**src/rtl/div_iter_if.sv**
```systemverilog
// Request/result bundle for the iterative divider: operands and controls in, result and status out.
interface div_iter_if;
  localparam int unsigned IN_W  = 33;
  localparam int unsigned OUT_W = 32;

  logic             pause;
  logic             div_en;
  logic             rem_sel;
  logic [IN_W-1:0]  din1;
  logic [IN_W-1:0]  din2;
  logic [OUT_W-1:0] dout;
  logic             vldout;
  logic             busy;

  modport master (output pause, div_en, rem_sel, din1, din2,
                  input  dout, vldout, busy);
  modport slave  (input  pause, div_en, rem_sel, din1, din2,
                  output dout, vldout, busy);
endinterface

```
**src/rtl/div_iter.sv**
```systemverilog
// Sign-magnitude restoring radix-2 divider: 33-bit two's-complement operands, 32-bit quotient or
// remainder after 32 iterations; a zero divisor short-circuits straight to the result.
module div_iter (
  input logic       clk,
  input logic       reset,
  div_iter_if.slave bus
);
  localparam int unsigned IN_W  = 33;
  localparam int unsigned OUT_W = 32;
  localparam int unsigned CNT_W = 5;

  typedef enum logic [1:0] {ST_IDLE, ST_RUN, ST_DONE} state_t;

  state_t           r_state;
  logic [CNT_W-1:0] r_cnt;
  logic [IN_W-1:0]  r_rem;
  logic [OUT_W-1:0] r_dvd;
  logic [OUT_W-1:0] r_dvs;
  logic             r_s1;
  logic             r_s2;
  logic             r_sel;
  logic [OUT_W-1:0] r_dout;

  logic [OUT_W-1:0] w_mag1;
  logic [OUT_W-1:0] w_mag2;
  logic [IN_W:0]    w_shift;
  logic [IN_W:0]    w_diff;
  logic             w_qbit;
  logic [IN_W-1:0]  w_rem_nx;
  logic [OUT_W-1:0] w_quo_nx;
  logic [OUT_W-1:0] w_quo_fin;
  logic [OUT_W-1:0] w_rem_fin;

  assign w_mag1 = bus.din1[IN_W-1] ? OUT_W'(-bus.din1) : bus.din1[OUT_W-1:0];
  assign w_mag2 = bus.din2[IN_W-1] ? OUT_W'(-bus.din2) : bus.din2[OUT_W-1:0];

  // Partial remainder stays below 2^33, so bit 33 of the difference is the borrow.
  assign w_shift   = {r_rem, r_dvd[OUT_W-1]};
  assign w_diff    = w_shift - {2'b00, r_dvs};
  assign w_qbit    = ~w_diff[IN_W];
  assign w_rem_nx  = w_qbit ? w_diff[IN_W-1:0] : w_shift[IN_W-1:0];
  assign w_quo_nx  = {r_dvd[OUT_W-2:0], w_qbit};
  assign w_quo_fin = (r_s1 ^ r_s2) ? -w_quo_nx : w_quo_nx;
  assign w_rem_fin = r_s1 ? -w_rem_nx[OUT_W-1:0] : w_rem_nx[OUT_W-1:0];

  assign bus.dout   = r_dout;
  assign bus.vldout = (r_state == ST_DONE) & ~bus.pause;
  assign bus.busy   = (r_state != ST_IDLE);

  // Dividend register shifts out MSBs and fills with quotient bits from the right.
  always_ff @(posedge clk) begin
    if (reset) begin
      r_state <= ST_IDLE;
      r_cnt   <= '0;
      r_rem   <= '0;
      r_dvd   <= '0;
      r_dvs   <= '0;
      r_s1    <= 1'b0;
      r_s2    <= 1'b0;
      r_sel   <= 1'b0;
      r_dout  <= '0;
    end else if (!bus.pause) begin
      case (r_state)
        ST_IDLE: begin
          if (bus.div_en) begin
            r_sel <= bus.rem_sel;
            if (bus.din2 == '0) begin
              r_state <= ST_DONE;
              r_dout  <= bus.rem_sel ? bus.din1[OUT_W-1:0] : '1;
            end else begin
              r_state <= ST_RUN;
              r_dvd   <= w_mag1;
              r_dvs   <= w_mag2;
              r_s1    <= bus.din1[IN_W-1];
              r_s2    <= bus.din2[IN_W-1];
              r_cnt   <= '0;
              r_rem   <= '0;
            end
          end
        end
        ST_RUN: begin
          r_rem <= w_rem_nx;
          r_dvd <= w_quo_nx;
          r_cnt <= r_cnt + CNT_W'(1);
          if (r_cnt == CNT_W'(31)) begin
            r_state <= ST_DONE;
            r_dout  <= r_sel ? w_rem_fin : w_quo_fin;
          end
        end
        ST_DONE: r_state <= ST_IDLE;
        default: r_state <= ST_IDLE;
      endcase
    end
  end
endmodule

```
**src/flat_wrapper.sv**
```systemverilog
// flat-port wrapper written by rule: the top's interface ports become plain ports
module div_iter_flat 
  (clk, reset, bus_pause, bus_div_en, bus_rem_sel, bus_din1, bus_din2, bus_dout, bus_vldout, bus_busy);
  div_iter_if bus_i ();
  input logic clk;
  input logic reset;
  input wire logic [$bits(bus_i.pause)-1:0] bus_pause;
  input wire logic [$bits(bus_i.div_en)-1:0] bus_div_en;
  input wire logic [$bits(bus_i.rem_sel)-1:0] bus_rem_sel;
  input wire logic [$bits(bus_i.din1)-1:0] bus_din1;
  input wire logic [$bits(bus_i.din2)-1:0] bus_din2;
  output wire logic [$bits(bus_i.dout)-1:0] bus_dout;
  output wire logic [$bits(bus_i.vldout)-1:0] bus_vldout;
  output wire logic [$bits(bus_i.busy)-1:0] bus_busy;
  assign bus_i.pause = bus_pause;
  assign bus_i.div_en = bus_div_en;
  assign bus_i.rem_sel = bus_rem_sel;
  assign bus_i.din1 = bus_din1;
  assign bus_i.din2 = bus_din2;
  assign bus_dout = bus_i.dout;
  assign bus_vldout = bus_i.vldout;
  assign bus_busy = bus_i.busy;
  div_iter u_core (.clk(clk), .reset(reset), .bus(bus_i));
endmodule
```
**config.mk**
```make
export PLATFORM = asap7
export DESIGN_NAME = div_iter_flat
export DESIGN_NICKNAME = d
export VERILOG_FILES = /design/src/rtl/div_iter_if.sv /design/src/rtl/div_iter.sv /design/src/flat_wrapper.sv
export SDC_FILE = /design/constraint.sdc
export NUM_CORES = 1
export LEC_CHECK = 0
export BUFFER_PORTS_ARGS = -buffer_cell BUFx2_ASAP7_75t_R
export CAP_MARGIN = 20
export CORE_ASPECT_RATIO = 0.8
export CORE_MARGIN = 1
export CORE_UTILIZATION = 35
export CORNER = TC
export CTS_CLUSTER_DIAMETER = 15
export DETAILED_ROUTE_END_ITERATION = 8
export PLACE_DENSITY = 0.6
export SLEW_MARGIN = 20
export SYNTH_ARGS = -nofsm -noshare
export SYNTH_HDL_FRONTEND = slang
export SYNTH_SLANG_ARGS = --single-unit
```
**constraint.sdc**
```tcl
# times in ps, capacitances in fF
create_clock -name clk -period 800 [get_ports clk]
set_clock_uncertainty 10 [all_clocks]
set_input_delay 80 -clock clk [delete_from_list [all_inputs] [get_ports clk]]
set_output_delay 80 -clock clk [all_outputs]
set_load 5 [all_outputs]
```
==> impl_metrics.yaml, run 1 <==
setup_path:
  crit_top_cell: "OR5x1"
  cp-end-kind: "flip-flop"
  start_kind: "input pin"
  crit_fanout: 73
  critPathSlowestCell: "OA211x2"
  cp_cell_sequence: "BUFx2 -> OR5x1 -> OR5x1 -> OR4x1 -> OR5x1 -> OR5x1 -> OR3x1 -> NOR3x1 -> AND3x1 -> NOR2x1 -> AND2x4 -> OA211x2 -> AOI211x1"
  crit_arrival_ps: 788
  critPathMaxStageDelay_ps: 97
  crit_required_ps: 844
  crit_type: "input pin to flip-flop"
die:
  floorplan.die_area_um2: 692
  die_x_um: 29.2
  die_height_um: 23.7
  start_util: 0.353
  num_rows: 80
  core_um2: 586
  ios: 105
routing:
  num_vias: 16200
  drt-wirelength-per-cell_um: 2.65
  post-route-drc-count: 0
  wirelength_mm: 5.12
  drtIter0Drc: 462
  vias_per_cell: 8.38
  antenna_left: 0
  dr.pass1.iters: 4
cts:
  cts.clk_slew.worst_paths_ps: 13
  h-tree-depth: 4
  cts_tree: "done"
  post-cts-setup-buffers: 0
  cts_hold_buf: 0
  clock_latency_ps: 81
  postCtsResizedCells: 0
  clkSinkCount: 139
  root_buffer: "BUFx8"
  cts_made_buffers: 17
  cts_buffer_depth: 2
timing:
  finalHoldViolCount: 0
  setup-tns-final_ps: 0
  drv_slew: 0
  finalCritPeriodShare: 0.930
  rsz0062_at_grt: "false"
  max_freq_mhz: 1340
  fin_crit_ps: 744
  slew_headroom: 0.246
  worst_pin_slew_ps: 241
  setup_viol: 0
placement:
  routabilityCongestion: 0.575
  place_hpwl_mm: 3.88
  placed_area_um2: 213
  port_buffers: 104
  placed_cells_incl_taps: 1902
cells_and_area:
  fillers: 2860
  final_cell_mix: "AO21x1, DFFHQNx1, OA211x2"
  drive_gt1_frac: 0.443
  finalNonFillerCells: 1934
  diodes: 0
  final_common_cell: "AO21x1"
  fin_nets: 1792
  area_growth_pct: 6.89
  design_area_um2: 221
global_routing:
  track_usage: 0.0868
  grt-ovfl-total: 0
  grt_max_degree: 104
  grt_pass1_wl_mm: 7.75
  grt_pass1_vias: 14500
logic_synthesis:
  synthCells: 1694
  synth.avg_cell_area_um2: 0.122
  synth_seq_cells: 139
  yosysSeqAreaShare: 0.196
  syn_area_um2: 206
  synth_ff_type: "DFFHQNx1"
  yosys_warnings: 1
  syn-num-nets: 1766
  synth.distinct_cells: 41
  async_flop_share: 0
power_and_ir_drop:
  p_per_area_nw_per_um2: 3520
  peakVddDrop_v: 0.00180
  leakage_nw: 212
outcome:
  outcome: "finished, final reports clean"
run:
  max_cap_violations: 0
min_path:
  min_path_type: "input pin to flip-flop"
-- per-stage QoR --
step	utilization	hold slack [ps]	worst slack [ps]	total power, W
after global placement	0.364	53.2	60.1	0.000492
after floorplan	-	51.3	157	0.000462
after detailed placement	0.364	53.2	50.3	0.000494
after global routing	0.377	22.8	102	0.000798
final	0.377	27.7	56.2	0.000777
after CTS	0.377	21.7	126	0.000779
-- synth_stat cells (4+ instances only) --
| library cell | number | area share |
|---|---|---|
| OAI21x1 | 33 | 0.019 |
| NAND3x1 | 8 | 0.0062 |
| AO31x2 | 20 | 0.023 |
| AOI211x1 | 39 | 0.033 |
| INVx1 | 103 | 0.022 |
| DFFHQNx1 | 139 | 0.20 |
| OR4x1 | 18 | 0.0089 |
| AND4x1 | 35 | 0.017 |
| OA21x2 | 96 | 0.047 |
| AND3x1 | 68 | 0.029 |
| BUFx2 | 108 | 0.038 |
| AND2x2 | 101 | 0.043 |
| OA211x2 | 123 | 0.069 |
| OR5x1 | 10 | 0.0056 |
| AND5x1 | 14 | 0.0079 |
| OAI22x1 | 4 | 0.0028 |
| AO211x2 | 10 | 0.011 |
| AO21x1 | 144 | 0.061 |
| OR3x1 | 95 | 0.040 |
| AO32x1 | 22 | 0.012 |
| NOR3x1 | 12 | 0.0093 |
| AOI22x1 | 5 | 0.0035 |
| XOR2x2 | 72 | 0.056 |
| AO221x1 | 14 | 0.0099 |
| OA31x2 | 12 | 0.013 |
| OR2x2 | 49 | 0.021 |
| BUFx3 | 10 | 0.0042 |
| AO22x1 | 17 | 0.011 |
| XNOR2x2 | 106 | 0.082 |
| AOI21x1 | 20 | 0.011 |
| NAND2x1 | 116 | 0.049 |
| MAJx2 | 9 | 0.0057 |
| NOR2x1 | 48 | 0.020 |
-- routing by layer --
metal	routed length, µm	global-route usage
M7	0	0
M3	2540	0.179
M5	119	0.0163
M6	0	0
M4	310	0.0157
M2	2150	0.208
-- worst max-delay path: cells and delay by family --
family	cells	cell delay, ps
and+or+nand+nor	10	502
AOI/OAI and AO/OA	2	114
buffers and inverters	1	20
-- report_power, final --
part / total, W / internal [W] / leakage (nW) / switching [W]
sequential: 0.000238 / 0.000221 / 30.9 / 0.0000165
combinational: 0.000252 / 0.000126 / 170 / 0.000126
clock: 0.000287 / 0.000184 / 11.3 / 0.000103
-- final timing paths --
| kind | from | end | slack, ps | depth (start not counted) |
|---|---|---|---|---|
| setup / recovery | bus_din2[3] | u_core.r_dvd[23] | 56 | 13 |
| hold / removal | bus_din2[0] | u_core.r_dvs[0] | 28 | 2 |
| setup reg to reg | u_core.r_dvd[31] | u_core.bus.dout[24] | 119 | 15 |
| hold reg to reg | u_core.bus.dout[8] | u_core.bus.dout[8] | 53 | 2 |
-- final cells by class --
type	count	area, µm²	area share
clock buffer	25	6.88	0.0312
clock inverter	7	0.569	0.00258
inverter	103	4.52	0.0205
multi-input combinational	1334	153	0.692
sequential	139	40.5	0.184
tap	201	5.86	0.0266
timing repair buffer	125	9.65	0.0437
-- state kept, by name (all words and copies together) (netlist names) --
register,flops
u_core.r_rem,33
u_core.bus.dout,32
u_core.r_dvd,32
u_core.r_dvs,32
u_core.r_cnt,5
u_core.r_state,2
u_core.r_s1,1
u_core.r_s2,1
u_core.r_sel,1
-- cells by family (layout without fill, tap and decap cells) --
family,count (synthesis),after routing,synth area share
DFF,139,139,0.196
xor gates and xnor gates,178,178,0.138
adders and majority gates,10,10,0.00671
AOI/OAI and AO/OA,571,571,0.336
buffers and inverters,221,260,0.0642
and+or+nand+nor,575,575,0.258
(Power assumes the default switching activity.)
==> inputs of run 2 (changes only) <==
--- a/config.mk
+++ b/config.mk
@@ -13,7 +13,7 @@
 export CORNER = TC
 export CTS_CLUSTER_DIAMETER = 15
 export DETAILED_ROUTE_END_ITERATION = 8
-export PLACE_DENSITY = 0.6
+export PLACE_DENSITY = 0.63
 export SLEW_MARGIN = 20
 export SYNTH_ARGS = -nofsm -noshare
 export SYNTH_HDL_FRONTEND = slang
==> constraint.sdc (replaced) <==
# times in ps, capacitances in fF
create_clock -name clk -period 820 [get_ports clk]
set_clock_uncertainty 10 [all_clocks]
set_input_delay 82 -clock clk [delete_from_list [all_inputs] [get_ports clk]]
set_output_delay 82 -clock clk [all_outputs]
set_load 5 [all_outputs]
==> run 2 against run 1 <==
Setup slack better by 43 ps. Critical path depth is 3 higher. Wire length is 0.74% higher. Die area stayed put. Power is 0.42% lower. Sequential share of layout area hardly changed. Global-route usage is 0.086 points higher. Cell count is 0.36% lower. Sequential power is 2% lower. First-iteration DRC count is 15% lower. Largest cell class unchanged.
==> impl_metrics.yaml, run 2 (same netlist as run 1, synthesis figures left out) <==
outcome:
  outcome: "finished, final reports clean"
cells_and_area:
  fin_nets: 1788
  final_cell_mix: "AO21x1, DFFHQNx1, OA211x2"
  design_area_um2: 221
  multi_input_area_um2: 153
  area_growth_pct: 7.11
  drive_gt1_frac: 0.441
  fin_util: 0.378
  largest_reg_flops: 33
  largest-register: "u_core.r_rem"
  register_area_um2: 40.5
  final_common_cell: "AO21x1"
  diodes: 0
  fillers: 2782
  finalNonFillerCells: 1927
die:
  num_rows: 80
  core_um2: 586
  die_height_um: 23.7
  floorplan.die_area_um2: 692
  die_x_um: 29.2
  ios: 105
  start_util: 0.353
power_and_ir_drop:
  peakVddDrop_v: 0.00186
  leakage_nw: 213
  p_per_area_nw_per_um2: 3500
timing:
  finalHoldViolCount: 0
  worst_pin_slew_ps: 228
  drv_slew: 0
  setup_viol: 0
  max_freq_mhz: 1390
  setup-tns-final_ps: 0
  slew_headroom: 0.286
  fin_crit_ps: 721
  finalCritPeriodShare: 0.879
  rsz0062_at_grt: "false"
  layout_setup_ws_ps: 98.9
routing:
  dr_wl_m4_um: 373
  dr.pass1.iters: 4
  drt-wirelength-per-cell_um: 2.67
  drtIter0Drc: 395
  wl_m2_mm: 2.05
  antenna_left: 0
  post-route-drc-count: 0
  vias_per_cell: 8.45
  num_vias: 16300
  route.m3.wl_mm: 2.60
  wirelength_mm: 5.15
cts:
  clkSinkCount: 139
  cts_hold_buf: 0
  cts_buffer_depth: 2
  postCtsResizedCells: 0
  post-cts-setup-buffers: 0
  cts.clk_slew.worst_paths_ps: 12
  clock_latency_ps: 85
  root_buffer: "BUFx8"
  cts_made_buffers: 17
  cts_tree: "done"
  h-tree-depth: 4
setup_path:
  cp-end-kind: "flip-flop"
  crit_type: "flip-flop to flip-flop"
  crit_arrival_ps: 784
  start_kind: "flip-flop"
  crit_fanout: 22
  crit_required_ps: 882
global_routing:
  track_usage: 0.0876
  grt_pass1_wl_mm: 7.73
  grt-ovfl-total: 0
  grt_pass1_vias: 14600
  grt_max_degree: 93
placement:
  preCtsSetupSlack_ps: 70.8
  port_buffers: 104
  routabilityCongestion: 0.583
  placed_area_um2: 213
  placed_cells_incl_taps: 1896
  place_hpwl_mm: 3.84
min_path:
  min_path_type: "input pin to flip-flop"
run:
  max_cap_violations: 0
[run 2: cell count changes in the layout (fill, tap and decap cells not counted), sizes merged]
cell and change:
INV -6, BUF -1
[run 2: worst paths after layout]
| path | start | end | slack [ps] | cells past startpoint |
|---|---|---|---|---|
| setup / recovery | u_core.r_dvd[31] | u_core.bus.dout[24] | 99 | 16 |
| hold / removal | bus_din2[0] | u_core.r_dvs[0] | 26 | 2 |
| setup reg to reg | u_core.r_dvd[31] | u_core.bus.dout[24] | 99 | 16 |
| hold reg to reg | u_core.bus.dout[8] | u_core.bus.dout[8] | 56 | 2 |
[run 2: layer usage]
layer  vias up  global-route usage  share of wire
M1        6183                   -              -
M2        9103               0.200           0.40
M3         878               0.184           0.50
M4         127              0.0206          0.072
M5           0              0.0198          0.026
M6           0                   0              0
M7           -                   0              0
[run 2: final cells by class]
type	instances	area share
Inverter	103	0.0204
Timing Repair Buffer	121	0.0442
Clock inverter	1	0.000330
Multi-Input combinational cell	1334	0.690
Sequential cell	139	0.183
Tap cell	201	0.0265
Clock buffer	28	0.0349
[run 2: per-stage QoR]
step                      total power, W  hold WS [ps]
after floorplan                 0.000450          51.3
after global placement          0.000480          55.4
after detailed placement        0.000482          55.7
after CTS                       0.000773          26.2
after global routing            0.000793          22.9
final                           0.000774          26.5
[run 2: report_power, final]
part	switching, W	total [W]	internal, W	leakage [nW]
Combinational	0.000122	0.000246	0.000124	170
Sequential	0.0000163	0.000233	0.000216	30.9
Clock	0.0000964	0.000295	0.000198	12.1
Total	0.000235	0.000774	0.000538	213
[run 2: worst max-delay path: stages, from the launching register on]
cell and delay [ps]:
DFFHQNx1 78, INVx1 25, NOR2x1 19, FAx1 29, MAJx2 38, OA211x2 41
OAI21x1 28, AOI21x1 21, OR4x1 80, NAND2x1 42, BUFx3 50, AND4x1 42
OR3x1 33, AND5x1 59, NAND2x1 26, OA22x2 35, AO33x2 37
==> inputs of run 3 (changes only) <==
--- a/config.mk
+++ b/config.mk
@@ -5,15 +5,16 @@
 export SDC_FILE = /design/constraint.sdc
 export NUM_CORES = 1
 export LEC_CHECK = 0
-export BUFFER_PORTS_ARGS = -buffer_cell BUFx2_ASAP7_75t_R
 export CAP_MARGIN = 20
 export CORE_ASPECT_RATIO = 0.8
 export CORE_MARGIN = 1
 export CORE_UTILIZATION = 35
 export CORNER = TC
 export CTS_CLUSTER_DIAMETER = 15
+export CTS_CLUSTER_SIZE = 24
 export DETAILED_ROUTE_END_ITERATION = 8
-export PLACE_DENSITY = 0.63
+export DONT_BUFFER_PORTS = 1
+export PLACE_DENSITY = 0.61
 export SLEW_MARGIN = 20
 export SYNTH_ARGS = -nofsm -noshare
 export SYNTH_HDL_FRONTEND = slang
==> run 3 against run 2 <==
Non-clock buffer count fell by 102. Via count fell by 2.1%. Clock-buffer cell count fell by 2. Register-to-register slack improved by 24 ps. Cell area shrank 3.7%. Highest routed layer unchanged. Critical endpoint unchanged. Fmax is 3.4% higher. Sequential cell count unchanged. First-iteration DRC count down 23%. Combinational power fell by 6%. Critical path type unchanged. Sequential share of layout area rose by 0.71 points. Die area unchanged.
==> impl_metrics.yaml, run 3 (same netlist as run 1, synthesis figures left out) <==
outcome:
  outcome: "finished, final reports clean"
routing:
  drtIter0Drc: 303
  wirelength_mm: 5.26
  num_vias: 15900
  vias_per_cell: 8.72
  post-route-drc-count: 0
  dr.pass1.iters: 4
  antenna_left: 0
  drt-wirelength-per-cell_um: 2.88
power_and_ir_drop:
  internal_power_w: 0.000515
  peakVddDrop_v: 0.00174
  pwr-share-clk: 0.377
  combPwrFrac: 0.311
  p_total_w: 0.000746
  switchingPower_w: 0.000231
  p_per_area_nw_per_um2: 3500
  pwr-share-seq: 0.312
  leakage_nw: 202
  switching_share: 0.310
die:
  core_um2: 586
  ios: 105
  die_height_um: 23.7
  die_x_um: 29.2
  start_util: 0.353
  floorplan.die_area_um2: 692
  num_rows: 80
timing:
  drv_slew: 0
  rsz0062_at_grt: "false"
  fin_crit_ps: 697
  max_freq_mhz: 1430
  slew_headroom: 0.278
  worst_pin_slew_ps: 231
  finalHoldViolCount: 0
  finalCritPeriodShare: 0.850
  whs_ps: 9.31
  setup_viol: 0
  setup-tns-final_ps: 0
setup_path:
  crit_top_cell: "OA211x2"
  crit-reg2reg-launch: "u_core.r_dvd[31]"
  crit_arrival_ps: 763
  timing.rr.end: "u_core.bus.dout[24]"
  critPathSlowestCell: "AND4x1"
  crit_required_ps: 886
  rr_worst_depth: 15
  start_kind: "flip-flop"
  crit_fanout: 19
  cp_cell_sequence: "INVx1 -> NOR2x1 -> FAx1 -> MAJx2 -> OA211x2 -> OAI21x1 -> AO21x1 -> AND4x1 -> OA211x2 -> OA211x2 -> AND4x1 -> AND5x1 -> NAND2x1 -> OA22x2 -> AO33x2"
  cp-end-kind: "flip-flop"
  critPathMaxStageDelay_ps: 93
  crit_type: "flip-flop to flip-flop"
  crit_start: "u_core.r_dvd[31]"
  rrSetupSlack_ps: 123
cts:
  clkSinkCount: 139
  h-tree-depth: 4
  root_buffer: "BUFx8"
  cts_buffer_depth: 2
  cts.clk_slew.worst_paths_ps: 13
  cts_tree: "done"
  clock_latency_ps: 85
  postCtsResizedCells: 0
  cts_made_buffers: 17
cells_and_area:
  area_growth_pct: 3.14
  final_common_cell: "AO21x1"
  drive_gt1_frac: 0.407
  largest_reg_flops: 33
  fillers: 2737
  diodes: 0
  finalNonFillerCells: 1828
  largest-register: "u_core.r_rem"
  final_cell_mix: "AO21x1, DFFHQNx1, OA211x2"
  fin_nets: 1686
min_path:
  min_path_type: "input pin to flip-flop"
  hold_depth: 3
  min_to: "u_core.bus.dout[8]"
  hp-start: "bus_din1[8]"
placement:
  routabilityCongestion: 0.573
  placed_cells_incl_taps: 1789
  port_buffers: 0
  place_hpwl_mm: 3.86
global_routing:
  grt_pass1_vias: 13900
  track_usage: 0.0898
  grt_max_degree: 84
  grt_pass1_wl_mm: 7.82
  grt-ovfl-total: 0
run:
  max_cap_violations: 0
[run 3: metal layers]
metal	vias to the layer above	track usage	wire length (µm)
M7	-	0	0
M5	0	0.0265	208
M4	134	0.0242	441
M2	8911	0.202	2030
M6	0	0	0
M3	915	0.183	2580
M1	5982	-	-
[run 3: through the flow]
stage / area (µm²) / util / setup slack, ps
after global routing: 213 / 0.364 / 99.4
final: 213 / 0.364 / 123
after detailed placement: 205 / 0.350 / 89.0
after floorplan: 206 / - / 175
after global placement: 205 / 0.349 / 98.3
after CTS: 213 / 0.364 / 126
[run 3: cell type report]
cell class / instances / area [µm²] / area share
multi-input combinational: 1334 / 153 / 0.717
sequential: 139 / 40.5 / 0.190
clock inverter: 6 / 0.539 / 0.00253
timing repair buffer: 19 / 1.85 / 0.00870
tap: 201 / 5.86 / 0.0275
clock buffer: 26 / 6.95 / 0.0327
inverter: 103 / 4.52 / 0.0212
[run 3: worst max-delay path: cells and delay by family (launching register included)]
| family | cells | cell delay, ps |
|---|---|---|
| compound gates | 7 | 255 |
| fa+ha+maj | 2 | 67 |
| buf+inv | 1 | 22 |
| flops | 1 | 69 |
| simple gates | 5 | 257 |
[run 3: worst max path at each step]
stage	to	slack (ps)	cells past startpoint
after CTS	u_core.bus.dout[24]	126	15
after global routing	u_core.bus.dout[24]	99	15
after detailed placement	u_core.r_dvd[27]	89	12
after global placement	u_core.r_dvd[27]	98	12
final	u_core.bus.dout[24]	123	15
after floorplan	u_core.r_rem[23]	175	14
[run 3: what timing repair did]
item                                   4_1_cts  5_1_grt
setup buffers                                0        0
endpoints found under the hold margin       11        1
hold buffers                                 6        1
[run 3: power groups by stage]
stage	Combinational (W)	Sequential (W)	Clock [W]
after CTS	0.000231	0.000233	0.000284
after global routing	0.000241	0.000233	0.000291
after floorplan	0.000219	0.000231	0
final	0.000232	0.000233	0.000281
after global placement	0.000226	0.000238	0
after detailed placement	0.000227	0.000238	0
